===== src/rtl/selector_overlay.sv =====
// Selector box overlay: frame-synchronous position update,
// two-stage pixel pipeline against an external 66x59 shape ROM.
module selector_overlay (
   input  logic        clk,
   input  logic        rst_n,
   input  logic        frame_start,
   input  logic        pix_valid,
   input  logic [10:0] pix_x,
   input  logic [9:0]  pix_y,
   input  logic        pos_valid,
   output logic        pos_ready,
   input  logic [10:0] pos_x,
   input  logic [9:0]  pos_y,
   input  logic        blink_en,
   output logic [6:0]  rom_address,
   input  logic [58:0] rom_data,
   output logic        out_valid,
   output logic        out_on
);

   localparam logic [0:0] S_IDLE    = 1'b0;
   localparam logic [0:0] S_PENDING = 1'b1;

   localparam logic [10:0] BOX_W = 11'd59;
   localparam logic [10:0] BOX_H = 11'd66;

   logic [0:0]  state;
   logic [10:0] pend_x;
   logic [9:0]  pend_y;
   logic [10:0] cur_x;
   logic [9:0]  cur_y;
   logic [4:0]  frame_cnt;

   logic [10:0] dx;
   logic [10:0] dy;
   logic        hit0;

   logic        vld1;
   logic        hit1;
   logic [5:0]  col1;
   logic [5:0]  bit_idx;
   logic        visible;

   assign pos_ready = (state == S_IDLE);

   // Offsets are only meaningful when the ">=" terms hold,
   // so the subtraction never needs to wrap.
   assign dx = pix_x - cur_x;
   assign dy = {1'b0, pix_y} - {1'b0, cur_y};

   assign hit0 = pix_valid
               & (pix_x >= cur_x)
               & (dx < BOX_W)
               & (pix_y >= cur_y)
               & (dy < BOX_H);

   assign bit_idx = 6'd58 - col1;
   assign visible = ~blink_en | ~frame_cnt[4];

   always_ff @(posedge clk or negedge rst_n) begin
      if (!rst_n) begin
         state  <= S_IDLE;
         pend_x <= '0;
         pend_y <= '0;
         cur_x  <= '0;
         cur_y  <= '0;
      end else begin
         unique case (state)
            S_IDLE: begin
               if (pos_valid) begin
                  pend_x <= pos_x;
                  pend_y <= pos_y;
                  state  <= S_PENDING;
               end
            end
            S_PENDING: begin
               if (frame_start) begin
                  cur_x <= pend_x;
                  cur_y <= pend_y;
                  state <= S_IDLE;
               end
            end
            default: state <= S_IDLE;
         endcase
      end
   end

   always_ff @(posedge clk or negedge rst_n) begin
      if (!rst_n) begin
         frame_cnt <= '0;
      end else if (frame_start) begin
         frame_cnt <= frame_cnt + 5'd1;
      end
   end

   always_ff @(posedge clk or negedge rst_n) begin
      if (!rst_n) begin
         vld1        <= 1'b0;
         hit1        <= 1'b0;
         col1        <= '0;
         rom_address <= '0;
      end else begin
         vld1        <= pix_valid;
         hit1        <= hit0;
         col1        <= hit0 ? dx[5:0] : 6'd0;
         rom_address <= hit0 ? dy[6:0] : 7'd0;
      end
   end

   always_ff @(posedge clk or negedge rst_n) begin
      if (!rst_n) begin
         out_valid <= 1'b0;
         out_on    <= 1'b0;
      end else begin
         out_valid <= vld1;
         out_on    <= hit1 & rom_data[bit_idx] & visible;
      end
   end

endmodule


===== config.mk =====
export PLATFORM = asap7
export DESIGN_NAME = selector_overlay
export DESIGN_NICKNAME = d
export VERILOG_FILES = /design/src/rtl/selector_overlay.sv
export SDC_FILE = /design/constraint.sdc
export NUM_CORES = 1
export LEC_CHECK = 0
export BUFFER_PORTS_ARGS = -buffer_cell BUFx2_ASAP7_75t_R
export CORE_MARGIN = 1
export CORE_UTILIZATION = 31
export CORNER = TC
export DETAILED_ROUTE_END_ITERATION = 12
export PLACE_DENSITY = 0.54
export SLEW_MARGIN = 10
export SYNTH_ARGS = -nofsm -noshare
export SYNTH_HDL_FRONTEND = slang
export SYNTH_SLANG_ARGS = --single-unit

===== constraint.sdc =====
# times in ps, capacitances in fF
create_clock -name clk -period 430 [get_ports clk]
set_input_delay 86 -clock clk [delete_from_list [all_inputs] [get_ports clk]]
set_output_delay 86 -clock clk [all_outputs]
set_load 5 [all_outputs]

===== asap7_excerpts/config.mk =====
# Excerpt of asap7/config.mk
# A value set with ?= is a default, which the design's own settings replace.
export DONT_USE_CELLS          = *x1p*_ASAP7* *xp*_ASAP7*
export DONT_USE_CELLS          += SDF* ICG*
export MIN_ROUTING_LAYER       ?= M2
export MIN_CLK_ROUTING_LAYER   ?= M4
export MAX_ROUTING_LAYER       ?= M7

===== asap7_excerpts/tech.lef =====
# Excerpt of asap7/lef/asap7_tech_1x_201209.lef
LAYER M2
  TYPE ROUTING ;
  DIRECTION HORIZONTAL ;
  WIDTH 0.018 ;
  PITCH 0.045 0.036 ;
END M2
LAYER M3
  TYPE ROUTING ;
  DIRECTION VERTICAL ;
  PITCH 0.036 ;
  WIDTH 0.018 ;
END M3
LAYER M4
  TYPE ROUTING ;
  DIRECTION HORIZONTAL ;
  PITCH 0.048 ;
  WIDTH 0.024 ;
END M4
LAYER M5
  TYPE ROUTING ;
  DIRECTION VERTICAL ;
  PITCH 0.048 ;
  WIDTH 0.024 ;
END M5
LAYER M6
  TYPE ROUTING ;
  DIRECTION HORIZONTAL ;
  PITCH 0.064 ;
  WIDTH 0.032 ;
END M6
LAYER M7
  TYPE ROUTING ;
  DIRECTION VERTICAL ;
  PITCH 0.064 ;
  WIDTH 0.032 ;
  TYPE ROUTING ;
  DIRECTION VERTICAL ;
END M7
# Excerpt of asap7/lef/asap7sc7p5t_28_R_1x_220121a.lef
SITE asap7sc7p5t
  CLASS CORE ;
  SIZE 0.054 BY 0.270 ;
END asap7sc7p5t

===== asap7_excerpts/setRC.tcl =====
# Excerpt of asap7/setRC.tcl
# kohm/um and fF/um, for estimates until the routed wires are extracted.
set_layer_rc -layer M2 -resistance 4.62311E-02 -capacitance 1.84542E-01
set_layer_rc -layer M3 -resistance 3.63251E-02 -capacitance 1.53955E-01
set_layer_rc -layer M4 -resistance 2.03083E-02 -capacitance 1.89434E-01
set_layer_rc -layer M5 -resistance 1.93005E-02 -capacitance 1.71593E-01
set_layer_rc -layer M6 -resistance 1.18619E-02 -capacitance 1.76146E-01
set_layer_rc -layer M7 -resistance 1.25311E-02 -capacitance 1.47030E-01
set_wire_rc -signal -resistance 3.23151E-02 -capacitance 1.73323E-01
set_wire_rc -clock -resistance 5.13971E-02 -capacitance 1.44549E-01

===== asap7_excerpts/cells.lib =====
/* Parts of the Liberty data used for synthesis and timing (excerpt, values as in the source). It
   holds, for a selection of cell families, the type with the most instances after synthesis (run
   1). Some cells of the worst setup path after layout (run 1) are included. Some of that path's
   arcs have their delay table, in full. Where several tables fit an arc's edges, the slowest sets
   its delay; tables that set no delay on this path are left out. Units and nominal conditions, the
   same in each file, are given once. Everything else is left out. */
/* asap7/lib/NLDM/asap7sc7p5t_AO_RVT_TT_nldm_211120.lib.gz */
library (asap7sc7p5t_AO_RVT_TT_nldm_211120) {
  delay_model : table_lookup;
  capacitive_load_unit (1,ff);
  leakage_power_unit : "1pW";
  time_unit : "1ps";
  voltage_unit : "1V";
  nom_temperature : 25;
  nom_voltage : 0.7;
  operating_conditions (PVT_0P7V_25C) {
    process : 1;
    temperature : 25;
    voltage : 0.7;
  }
  lu_table_template (delay_template_7x7_x1) {
    variable_1 : input_net_transition;
    variable_2 : total_output_net_capacitance;
  }
  cell (AO21x1_ASAP7_75t_R) {
    area : 0.08748;
    leakage_power () {
      value : 121.333;
    }
    pin (Y) {
      direction : output;
      function : "(A1 * A2) + (B)";
    }
    pin (A1) {
      direction : input;
      capacitance : 0.556025;
      rise_capacitance : 0.556025;
      fall_capacitance : 0.547479;
    }
    pin (A2) {
      direction : input;
      capacitance : 0.57002;
      rise_capacitance : 0.57002;
      fall_capacitance : 0.56961;
    }
    pin (B) {
      direction : input;
      capacitance : 0.570737;
      rise_capacitance : 0.56451;
      fall_capacitance : 0.570737;
    }
  }
  cell (AO32x1_ASAP7_75t_R) {
    area : 0.11664;
    pin (Y) {
      direction : output;
      function : "(A1 * A2 * A3) + (B1 * B2)";
      timing () {
        related_pin : "A3";
        timing_sense : positive_unate;
        timing_type : combinational;
        when : "(A1 * A2 * B1 * !B2)";
        cell_fall (delay_template_7x7_x1) {
          index_1 ("5, 10, 20, 40, 80, 160, 320");
          index_2 ("0.72, 1.44, 2.88, 5.76, 11.52, 23.04, 46.08");
          values ( \
            "29.8476, 33.2984, 38.9763, 49.0875, 68.1397, 105.643, 180.383", \
            "31.2542, 34.6926, 40.4249, 50.5347, 69.5734, 107.084, 181.827", \
            "33.9202, 37.3671, 43.119, 53.2238, 72.2815, 109.783, 184.532", \
            "39.0819, 42.5311, 48.2796, 58.3978, 77.4599, 114.929, 189.676", \
            "47.4396, 51.0664, 56.99, 67.2338, 86.3645, 123.878, 198.647", \
            "59.7563, 63.6549, 69.8468, 80.3318, 99.6069, 137.228, 211.989", \
            "78.2717, 82.5525, 89.1797, 100.038, 119.548, 157.238, 232.072" \
          );
        }
      }
    }
    pin (A1) {
      direction : input;
      capacitance : 0.502399;
      rise_capacitance : 0.498511;
      fall_capacitance : 0.502399;
    }
    pin (A2) {
      direction : input;
      capacitance : 0.416872;
      rise_capacitance : 0.416872;
      fall_capacitance : 0.413182;
    }
    pin (A3) {
      direction : input;
      capacitance : 0.465327;
      rise_capacitance : 0.465327;
      fall_capacitance : 0.461051;
    }
    pin (B1) {
      direction : input;
      capacitance : 0.443051;
      rise_capacitance : 0.443051;
      fall_capacitance : 0.443037;
    }
    pin (B2) {
      direction : input;
      capacitance : 0.401133;
      rise_capacitance : 0.401133;
      fall_capacitance : 0.395474;
    }
  }
}
/* asap7/lib/NLDM/asap7sc7p5t_OA_RVT_TT_nldm_211120.lib.gz */
library (asap7sc7p5t_OA_RVT_TT_nldm_211120) {
  lu_table_template (delay_template_7x7_x1) {
    variable_1 : input_net_transition;
    variable_2 : total_output_net_capacitance;
  }
  cell (OA211x2_ASAP7_75t_R) {
    area : 0.11664;
    pin (Y) {
      direction : output;
      function : "(A1 * B * C) + (A2 * B * C)";
      timing () {
        related_pin : "A2";
        timing_sense : positive_unate;
        timing_type : combinational;
        cell_fall (delay_template_7x7_x1) {
          index_1 ("5, 10, 20, 40, 80, 160, 320");
          index_2 ("1.44, 2.88, 5.76, 11.52, 23.04, 46.08, 92.16");
          values ( \
            "31.5578, 35.5282, 41.8861, 52.5695, 72.0952, 109.872, 184.95", \
            "32.887, 36.8456, 43.1907, 53.945, 73.4635, 111.245, 186.321", \
            "35.7935, 39.7477, 46.1009, 56.8596, 76.3913, 114.163, 189.254", \
            "42.454, 46.3592, 52.7151, 63.1819, 82.8913, 120.75, 195.743", \
            "53.2941, 57.3994, 63.9327, 74.7721, 94.315, 132.015, 206.982", \
            "68.507, 72.948, 79.8174, 90.9587, 110.754, 148.618, 223.711", \
            "90.3945, 95.163, 102.684, 114.278, 134.36, 172.45, 247.637" \
          );
        }
      }
    }
    pin (A1) {
      direction : input;
      capacitance : 0.488092;
      rise_capacitance : 0.483123;
      fall_capacitance : 0.488092;
    }
    pin (A2) {
      direction : input;
      capacitance : 0.516908;
      rise_capacitance : 0.516651;
      fall_capacitance : 0.516908;
    }
    pin (B) {
      direction : input;
      capacitance : 0.393812;
      rise_capacitance : 0.393812;
      fall_capacitance : 0.387549;
    }
    pin (C) {
      direction : input;
      capacitance : 0.404454;
      rise_capacitance : 0.404454;
      fall_capacitance : 0.395856;
    }
  }
}
/* asap7/lib/NLDM/asap7sc7p5t_SEQ_RVT_TT_nldm_220123.lib */
library (asap7sc7p5t_SEQ_RVT_TT_nldm_220123) {
  cell (DFFASRHQNx1_ASAP7_75t_R) {
    area : 0.37908;
    leakage_power () {
      value : 288.555;
    }
    pin (QN) {
      direction : output;
      function : "IQN";
    }
    pin (CLK) {
      direction : input;
      capacitance : 0.462899;
      rise_capacitance : 0.462899;
      fall_capacitance : 0.461096;
    }
    pin (D) {
      direction : input;
      capacitance : 0.561679;
      rise_capacitance : 0.561679;
      fall_capacitance : 0.558755;
    }
    pin (RESETN) {
      direction : input;
      capacitance : 0.73979;
      rise_capacitance : 0.73979;
      fall_capacitance : 0.737324;
    }
    pin (SETN) {
      direction : input;
      capacitance : 1.07945;
      rise_capacitance : 1.07724;
      fall_capacitance : 1.07945;
    }
    ff (IQN,IQNN) {
      clear : "!SETN";
      clocked_on : "CLK";
      next_state : "!D";
      preset : "!RESETN";
    }
  }
}
/* asap7/lib/NLDM/asap7sc7p5t_SIMPLE_RVT_TT_nldm_211120.lib.gz */
library (asap7sc7p5t_SIMPLE_RVT_TT_nldm_211120) {
  lu_table_template (delay_template_7x7_x1) {
    variable_1 : input_net_transition;
    variable_2 : total_output_net_capacitance;
  }
  cell (AND3x1_ASAP7_75t_R) {
    area : 0.08748;
    leakage_power () {
      value : 100.76;
    }
    pin (Y) {
      direction : output;
      function : "(A * B * C)";
    }
    pin (A) {
      direction : input;
      capacitance : 0.589755;
      rise_capacitance : 0.589102;
      fall_capacitance : 0.589755;
    }
    pin (B) {
      direction : input;
      capacitance : 0.553015;
      rise_capacitance : 0.553015;
      fall_capacitance : 0.541101;
    }
    pin (C) {
      direction : input;
      capacitance : 0.55229;
      rise_capacitance : 0.55229;
      fall_capacitance : 0.539277;
    }
  }
  cell (OR3x1_ASAP7_75t_R) {
    area : 0.08748;
    pin (Y) {
      direction : output;
      function : "(A) + (B) + (C)";
      timing () {
        related_pin : "B";
        timing_sense : positive_unate;
        timing_type : combinational;
        cell_fall (delay_template_7x7_x1) {
          index_1 ("5, 10, 20, 40, 80, 160, 320");
          index_2 ("0.72, 1.44, 2.88, 5.76, 11.52, 23.04, 46.08");
          values ( \
            "27.4302, 31.0292, 36.947, 47.2419, 66.3424, 103.807, 178.462", \
            "28.5706, 32.1562, 38.094, 48.3869, 67.5059, 104.964, 179.622", \
            "30.9661, 34.5532, 40.4876, 50.7821, 69.9154, 107.366, 182.025", \
            "35.4464, 39.0772, 45.0603, 55.3883, 74.5117, 111.955, 186.613", \
            "42.1911, 46.0072, 52.2006, 62.8343, 82.1971, 119.682, 194.327", \
            "52.2049, 56.285, 62.7755, 73.5906, 93.0974, 131.046, 205.641", \
            "67.7803, 72.1708, 79.2073, 90.3937, 110.074, 147.822, 223.104" \
          );
        }
      }
    }
    pin (A) {
      direction : input;
      capacitance : 0.591509;
      rise_capacitance : 0.591509;
      fall_capacitance : 0.589412;
    }
    pin (B) {
      direction : input;
      capacitance : 0.553062;
      rise_capacitance : 0.541743;
      fall_capacitance : 0.553062;
    }
    pin (C) {
      direction : input;
      capacitance : 0.553348;
      rise_capacitance : 0.540973;
      fall_capacitance : 0.553348;
    }
  }
}

==> Word level (Yosys, flattened, before mapping) <==
Index checks and enable logic that the tools add are counted.
{ "op_classes": {"addsub": 4, "n_reduce_logical": 2, "multipliers": 0, "bitwise": 10, "muxes": 7, "div": 0, "n_lt_le_gt_ge": 5, "n_eq_ne": 0, "shift": 0} }
{ "ops": {"columns": ["operator", "count"], "rows": [
  [">= comparator 11 bit", 1],
  ["less-than comparator 11 x 6 -> 1 bit, second input constant", 1],
  ["less-than comparator 11 x 7 -> 1 bit, second input constant", 1],
  ["subtractor 10 x 10 -> 11 bit", 1],
  ["subtractor 11 bit", 1],
  [">= comparator 10 bit", 1],
  ["less-than comparator 6 x 7 -> 1 bit, second input constant", 1],
  ["two-way mux 7 bit", 1],
  ["bitwise AND 1 bit", 6],
  ["binary-select mux 1 bit (select 6 bit)", 1],
  ["two-way mux 6 bit", 1],
  ["subtractor 6 bit, first input constant", 1],
  ["adder 5 x 1 -> 5 bit, second input constant", 1],
  ["AND reduction 2 bit", 2],
  ["two-way mux 1 bit", 3],
  ["inverter 1 bit", 3],
  ["one-hot mux 1 bit (2 select lines)", 1],
  ["bitwise OR 1 bit", 1]
]} }
{ "totals": {"in_bits": 107, "latchBits": 0, "n_memories": 0, "rom_bits": 0, "ramBits": 0, "regBits": 65} }

==> Longest topological paths before layout <==
Gate-level depths: netlist (run 1).
{ "logic_depth": {"ltp_word": 6, "mapped_depth": 10} }

==> Worst setup path before layout (run 1) <==
OpenSTA, ideal clock, no wires.
{ "synth_path": {"path_type": "flip-flop to flip-flop", "startpoint": "reg cur_x[0]", "endpoint": "reg rom_address[1]", "slack_ps": 26.5, "setup_time_ps": 22.2, "n_path_buf": 1, "stages_incl_launch_ff": 11, "arrival_time_ps": 381.3, "path_cell_list": "DFFASRHQNx1 > NOR2x1 > FAx1 > MAJx2 > MAJx2 > AND4x1 > OA21x2 > OA211x2 > AND5x2 > BUFx6f > AND5x2"} }
{ "synth_between": {"elab_chain_len": 6, "elab_cells_between_ends": 8, "cone_classes": "add/sub: 1; order compare: 2; mux: 1; bitwise: 4"} }
{ "synth_lines": {"columns": ["item", "line", "rtl"], "rows": [
  ["from (decl)", "30", "logic [10:0] cur_x;"],
  ["from (signal assigned)", "78", "cur_x <= pend_x;"],
  ["subtractor 11 bit or >= comparator 11 bit (tied branches)", "48, 52", null],
  ["less-than comparator 11 x 6 -> 1 bit or bitwise AND 1 bit (tied branches)", "53, 52", null],
  ["bitwise AND 1 bit (*)", "53", "& (dx < BOX_W)"],
  ["bitwise AND 1 bit (*)", "54", "& (pix_y >= cur_y)"],
  ["bitwise AND 1 bit (*)", "55", "& (dy < BOX_H);"],
  ["two-way mux 7 bit (*)", "106", "rom_address <= hit0 ? dy[6:0] : 7'd0;"],
  ["to (signal assigned)", "106", null],
  ["to (decl)", "15", "output logic [6:0] rom_address,"]
]} }
Mark *: on every way between the ends. The rest lies on a longest branch, timed or not.
A chain may end at the register's enable or synchronous reset.

==> Worst setup path in the final report (run 1) <==
{ "layout_path": {"startpoint": "reg col1[1]", "endpoint": "reg out_on"} }
{ "layout_between": {"elab_chain_len": 5} }
{ "layout_lines": {"columns": ["item", "line", "rtl"], "rows": [
  ["from (decl)", "40", "logic [5:0] col1;"],
  ["from (signal assigned)", "105", "col1 <= hit0 ? dx[5:0] : 6'd0;"],
  ["subtractor 6 bit", "57", "assign bit_idx = 6'd58 - col1;"],
  ["binary-select mux 1 bit (select 6 bit)", "116", "out_on <= hit1 & rom_data[bit_idx] & visible;"],
  ["two-way mux 1 bit (implied by the code)", "116", null],
  ["bitwise AND 1 bit (2 in a row)", "116", null],
  ["to (signal assigned)", "116", null],
  ["to (decl)", "18", "output logic out_on"]
]} }
Every way passes these cells. The select of a mux whose other input is x is not followed.

==> The excerpt's cells in the synthesized netlist (run 1) <==
{ "synth_cell_usage": {"columns": ["lib_cell", "count", "total_area_um2"], "rows": [
  ["DFFASRHQNx1", 65, 24.640],
  ["AO21x1", 50, 4.374],
  ["AND3x1", 43, 3.762],
  ["OA211x2", 18, 2.100],
  ["OR3x1", 16, 1.400],
  ["AO32x1", 10, 1.166],
  ["types not in the excerpt (33)", 302, 32.863],
  ["all cells", 504, 70.305]
]} }

==> Worst setup path after layout (run 1), arc by arc <==
With extracted wires. A load is pins plus wire; the timer also models wire resistance, so a delay can differ from the table's value at that load.
{ "layout_path_start": {"path_type": "flip-flop to flip-flop", "launch_clk_at_ps": 63.7} }
{ "layout_path_arcs": {"columns": ["lib_cell", "arc", "edge_in_out", "wire_delay_in_ps", "in_slew_ps", "load_cap_fF", "arc_delay_ps"], "rows": [
  ["DFFASRHQNx1", "CLK -> QN", "rise -> rise", 0.0, 23.8, 11.69, 109.4],
  ["INVx1", "A -> Y", "rise -> fall", 1.6, 116.7, 13.01, 82.6],
  ["OA211x2", "A2 -> Y", "fall -> fall", 2.9, 112.9, 0.62, 57.1],
  ["OR3x1", "B -> Y", "fall -> fall", 0.0, 14.5, 1.16, 31.8],
  ["AO32x1", "A3 -> Y", "fall -> fall", 0.2, 15.0, 0.84, 33.1],
  ["AO221x1", "C -> Y", "fall -> fall", 0.1, 13.6, 0.99, 32.8],
  ["AND3x1", "C -> Y", "fall -> fall", 0.1, 15.0, 0.51, 18.0],
  ["AO32x1", "B1 -> Y", "fall -> fall", 0.0, 6.9, 0.75, 28.8]
]} }
{ "layout_capture": {"arrival_time_ps": 462.3, "required_ps": 487.2, "slack_ps": 24.9} }

==> impl_metrics.ini, run 1 <==
[finish]
fin_area_sq_um = 84.7
syn_to_final_growth_pct = 20.4
antenna_cells = 0
fill_cells = 1127
final_common_cell = BUFx2
utilization = 0.380
final_net_count = 782
final_cell_count_no_fill = 788
drive_gt1_frac = 0.406
final_cell_mix = 116 x BUFx2, 65 x DFFASRHQNx1, 65 x TIEHIx1, 50 x AO21x1, 43 x AND3x1

[power_and_ir_drop]
vdd_drop_max_mv = 2.05
p_leak_nw = 57.2
power_density_nw_per_um2 = 8700

[synthesis]
netlist_area_sq_um = 70.3
yosys_warnings = 1
synth-simple-area-share = 0.223
yosys.area.top_type = DFFASRHQNx1
synth_adder_area_share = 0.0301
ys_seq_area_frac = 0.350
synth_top_area_share = 0.350
synth_area_leaders = DFFASRHQNx1 35%, AO21x1 6.2%, AND3x1 5.4%
synth_cell_types = 39
synth_compound_area_frac = 0.243
synth_comb_area_leader = compound AO/OA/AOI/OAI gates
avgSynthCellArea_sq_um = 0.139
syn_inst = 504
synth_xor_area_frac = 0.0875
synth-seq-cells = 65

[job]
max-cap-violations = 0

[critical_path]
path_depth = 7
path_max_fanout = 18
end_kind = flip-flop
worstRegToRegCells = 7
cp.required_ps = 487
cp-endpoint = out_on
crit_chain = INVx1 -> OA211x2 -> OR3x1 -> AO32x1 -> AO221x1 -> AND3x1 -> AO32x1
cp-startpoint = col1[1]
r2r_start = col1[1]
cp.arrival_ps = 462
slowest_stage = DFFASRHQNx1
crit_path_frequent_cell = AO32x1
crit_buf_inv = 1
critPathTopFamily = compound AO/OA/AOI/OAI gates
critPathKind = flip-flop to flip-flop
crit_path_start_kind = flip-flop
max_stage_delay_ps = 109
timing.rr.end = out_on
r2r_slack_ps = 25

[sta]
worst_pin_slew_ps = 221
hold_violations = 0
max-slew-margin-rel = 0.310
fin_hold_ws_ps = 22.4
finalCritPeriodShare = 0.942
setup_viol = 0
fin_skew_ps = 4.63
rsz0062_at_grt = false
min_period_ps = 405
drv_slew = 0
fmax_mhz = 2470

[floorplanning]
initial_utilization = 0.315
dieArea_sq_um = 291
rows = 55
dieWidth_microns = 17.1
core_sq_um = 223
io_pins = 117
die_h_microns = 17.1

[cts]
cts.path.max_buffers = 2
cts.reportedPaths.clkPinSlew_ps = 24
insertion_delay_ps = 64
cts.sinks = 65
cts_hold_buf = 0
numCtsBuffers = 9
postCtsSetupRepairBufs = 0
tritoncts = built
cts-root-buf = BUFx4
post_cts_resized = 0
cts_max_level = 3

[routing]
via_count = 5236
wirelength_m2_microns = 631
m3_length_microns = 680
wl_microns = 1520
wl_per_cell_microns = 1.93
avgViaCountPerCell = 6.64
first_iter_violations = 113
ant_nets = 0
highest_layer = M5
first_pass_iters = 4
drc = 0
wl_m4_microns = 161

[grt]
grt_pass1_wl_microns = 2380
grt_pass1_vias = 4813
track_usage = 0.0632
grt_max_degree = 44
overflow = 0

[placed_design]
port_buffers = 116
gp_congestion = 0.570
place_hpwl_microns = 1210
placedCellCount = 772
place_area_sq_um = 82.9

[run_status]
status = complete, no violations

[worst_hold_path]
hp-class = primary input to flip-flop
hp-start = pix_valid
==> worst min-delay path by stage <==
stage,end,slack (ps),cells past startpoint
after floorplan,out_valid,47,1
after global placement,out_valid,47,1
after detailed placement,out_valid,48,1
after CTS,vld1,20,1
after global routing,vld1,18,1
final,vld1,22,1
==> worst reg2reg max path: cells and delay by family (launching register included) <==
| kind | cells | stage delay (ps) |
|---|---|---|
| compound gates | 4 | 155 |
| buf+inv | 1 | 84 |
| flops | 1 | 109 |
| simple gates | 2 | 50 |
==> report_power, final <==
part	leakage, nW	internal [mW]	switching [mW]	total, mW
sequential	11.0	0.200	0.0498	0.250
combinational	44.0	0.188	0.166	0.355
clock	2.16	0.0608	0.0715	0.132
==> Yosys cell counts <==
library cell / number
NOR2x1: 34
AND5x2: 3
FAx1: 2
OR2x2: 12
OA222x2: 2
AND4x2: 8
XOR2x2: 13
NAND3x1: 1
INVx1: 37
AO21x1: 50
AND3x1: 43
NOR3x1: 1
OA21x2: 10
AO32x1: 10
OR3x1: 16
AOI221x1: 1
MAJx2: 13
AND4x1: 3
BUFx2: 25
AND5x1: 4
OA22x2: 2
AO221x1: 6
XOR2x1: 4
BUFx3: 3
AO211x2: 3
AOI21x1: 31
AND2x2: 23
OA211x2: 18
XNOR2x2: 21
NAND2x1: 11
AO22x1: 3
OR4x1: 5
OAI21x1: 6
DFFASRHQNx1: 65
TIEHIx1: 1
BUFx6f: 6
OA31x2: 2
OR3x2: 1
AOI211x1: 5
==> per-stage QoR <==
step	setup TNS (ps)	power, mW	worst slack (ps)
after floorplan	0	0.567	26.5
after global placement	0	0.608	1.68
after detailed placement	-10.4	0.611	-3.12
after CTS	0	0.742	26.5
after global routing	0	0.768	10.9
final	0	0.737	24.9
==> layer usage <==
metal / vias to the layer above / GRT usage
M1: 2057 / -
M2: 2864 / 0.151
M3: 275 / 0.116
M4: 40 / 0.0208
M5: 0 / 0.0228
M6: 0 / 0
M7: - / 0
==> kinds of logic (layout without fill, tap and decap cells) <==
logic type      count (synthesis)  in the layout
compound gates                149            149
xor+xnor                       38             38
fa+ha+maj                      15             15
simple gates                  165            165
other cells                     1             65
buf+inv                        71            181
flops                          65             65
==> area by class of cell <==
cell class                 instances  area (sq um)  share of cell area
clock buffer                      11          1.30              0.0153
inverter                          37          1.62              0.0191
clock inverter                     5         0.452             0.00534
multi-input combinational        367          41.0               0.485
tap                              110          3.21              0.0379
timing repair buffer             128          9.56               0.113
tie                               65          2.84              0.0336
sequential                        65          24.6               0.291
==> flip-flops by register name, indices dropped and copies added, names as in the netlist <==
register     cells
rom_address      7
col1             6
cur_x           11
state            1
frame_cnt        5
vld1             1
pend_x          11
cur_y           10
pend_y          10
out_on           1
out_valid        1
hit1             1
No activity file was read; power rests on OpenSTA's default activity.
==> inputs of run 2 (changes only) <==
Settings changed: CELL_PAD_IN_SITES_DETAIL_PLACEMENT set to 0, CELL_PAD_IN_SITES_GLOBAL_PLACEMENT set to 1, PLACE_DENSITY 0.54 to 0.64.
Clock period 430 ps to 375 ps, I/O delays scaled along.
==> run 2 against run 1 <==
Sequential share of layout area is 1.2 points lower; clock-buffer cell count is 1 higher; sequential power is 10% higher; critical path depth stayed put; register-to-register slack worse by 21 ps; clock power is 6% higher; wire length is 1.1% higher; power is 22% higher; core utilization is 1.7 points higher; critical path type unchanged; hold slack worse by 9.1 ps; critical endpoint is now rom_address[6]; cell area is 4.4% higher.
==> impl_metrics.ini, run 2 (same netlist as run 1, synthesis figures left out) <==
[grt]
grt_max_degree = 44
overflow = 0
track_usage = 0.0648
grt_pass1_wl_microns = 2440
grt_pass1_vias = 5105

[sta]
rsz0062_at_grt = true
max-slew-margin-rel = 0.314
setup_viol = 0
fin_hold_ws_ps = 13.3
fin_skew_ps = 4.05
fmax_mhz = 2690
worst_pin_slew_ps = 219
finalCritPeriodShare = 0.990
drv_slew = 0
min_period_ps = 371
hold_violations = 0

[critical_path]
cp.required_ps = 418
crit_chain = OA211x2 -> OR3x2 -> AO32x1 -> XNOR2x2 -> AO32x1 -> AND5x2 -> AND5x1
crit_buf_inv = 0
slowest_stage = DFFASRHQNx1
worstRegToRegCells = 7
max_stage_delay_ps = 76
path_max_fanout = 7
end_kind = flip-flop
r2r_start = cur_y[1]
critPathKind = flip-flop to flip-flop
timing.rr.end = rom_address[6]
critPathTopFamily = simple AND/OR/NAND/NOR gates
cp.arrival_ps = 414
crit_path_start_kind = flip-flop
r2r_slack_ps = 4
crit_path_frequent_cell = AO32x1

[job]
max-cap-violations = 0

[cts]
cts_max_level = 3
tritoncts = built
cts.path.max_buffers = 2
cts.sinks = 65
postCtsSetupRepairBufs = 0
insertion_delay_ps = 62
cts-root-buf = BUFx4
cts.reportedPaths.clkPinSlew_ps = 21
numCtsBuffers = 9
cts_hold_buf = 0

[finish]
final_cell_count_no_fill = 828
syn_to_final_growth_pct = 25.7
antenna_cells = 0
final_common_cell = BUFx2
final_net_count = 824
fin_area_sq_um = 88.4
final_cell_mix = 117 x BUFx2, 65 x DFFASRHQNx1, 65 x TIEHIx1, 52 x BUFx3, 50 x AO21x1
utilization = 0.396
top_regs = cur_x x11, pend_x x11
drive_gt1_frac = 0.440
fill_cells = 1172

[floorplanning]
initial_utilization = 0.315
dieWidth_microns = 17.1
core_sq_um = 223
die_h_microns = 17.1
rows = 55
dieArea_sq_um = 291
io_pins = 117

[routing]
drc = 0
first_iter_violations = 128
ant_nets = 0
first_pass_iters = 6
wl_per_cell_microns = 1.86
via_count = 5324
avgViaCountPerCell = 6.43
wl_microns = 1540

[power_and_ir_drop]
p_leak_nw = 61.6
power_density_nw_per_um2 = 10200
vdd_drop_max_mv = 2.35

[placed_design]
port_buffers = 116
placedCellCount = 813
place_area_sq_um = 86.5
place_hpwl_microns = 1230
gp_congestion = 0.551

[worst_hold_path]
holdPathStages = 1
min_to = vld1
hp-class = primary input to flip-flop
hp-start = pix_valid

[run_status]
status = complete, no violations
-- run 2: worst reg2reg max path, stage by stage, from the launching register on --
cell         delay (ps)
DFFASRHQNx1          76
OA211x2              47
OR3x2                40
AO32x1               32
XNOR2x2              31
AO32x1               34
AND5x2               46
AND5x1               44
-- run 2: layer usage --
metal	routed length [microns]	GRT usage	vias to the layer above
M4	171	0.0241	49
M5	48	0.0228	0
M3	701	0.123	242
M7	0	0	-
M2	616	0.148	2891
M1	-	-	2142
M6	0	0	0
-- run 2: cell type report --
class	instances	area, sq um	share of cell area
clock buffers	12	1.40	0.0158
clock inverters	2	0.146	0.00165
inverters	37	1.62	0.0183
multi-input cells	368	41.3	0.468
flip-flops and latches	65	24.6	0.279
well taps	110	3.21	0.0363
tie cells	65	2.84	0.0322
repair buffers	169	13.2	0.149
-- run 2: worst max-delay path by stage --
stage / end / start / slack (ps) / cells after the start
finish: rom_address[6] / cur_y[1] / 4 / 7
global route: rom_address[6] / cur_x[0] / -7 / 10
CTS: rom_address[6] / cur_y[0] / -0.02 / 9
detailed placement: col1[0] / pix_y[0] / -45 / 10
global placement: rom_address[6] / pix_y[0] / -41 / 10
floorplan: rom_address[1] / cur_y[0] / -15 / 10
-- run 2: timing repair --
item / CTS / global route
endpoints found under the setup margin: 14 / 14
cloned: 1 / 0
pin swaps: 5 / 8
gates resized for setup: 1 / 1
-- run 2: power by group --
| group | internal (mW) | switching [mW] |
|---|---|---|
| Combinational | 0.267 | 0.219 |
| Sequential | 0.230 | 0.0455 |
| Clock | 0.0700 | 0.0705 |
| Total | 0.567 | 0.335 |
-- run 2: through the flow --
stage | setup slack, ps | TNS (ps) | power [mW]
global route | -7.34 | -36.2 | 0.943
detailed placement | -45.3 | -550 | 0.763
CTS | -0.0167 | -0.0167 | 0.910
global placement | -40.6 | -499 | 0.758
floorplan | -14.7 | -104 | 0.650
finish | 3.78 | 0 | 0.902
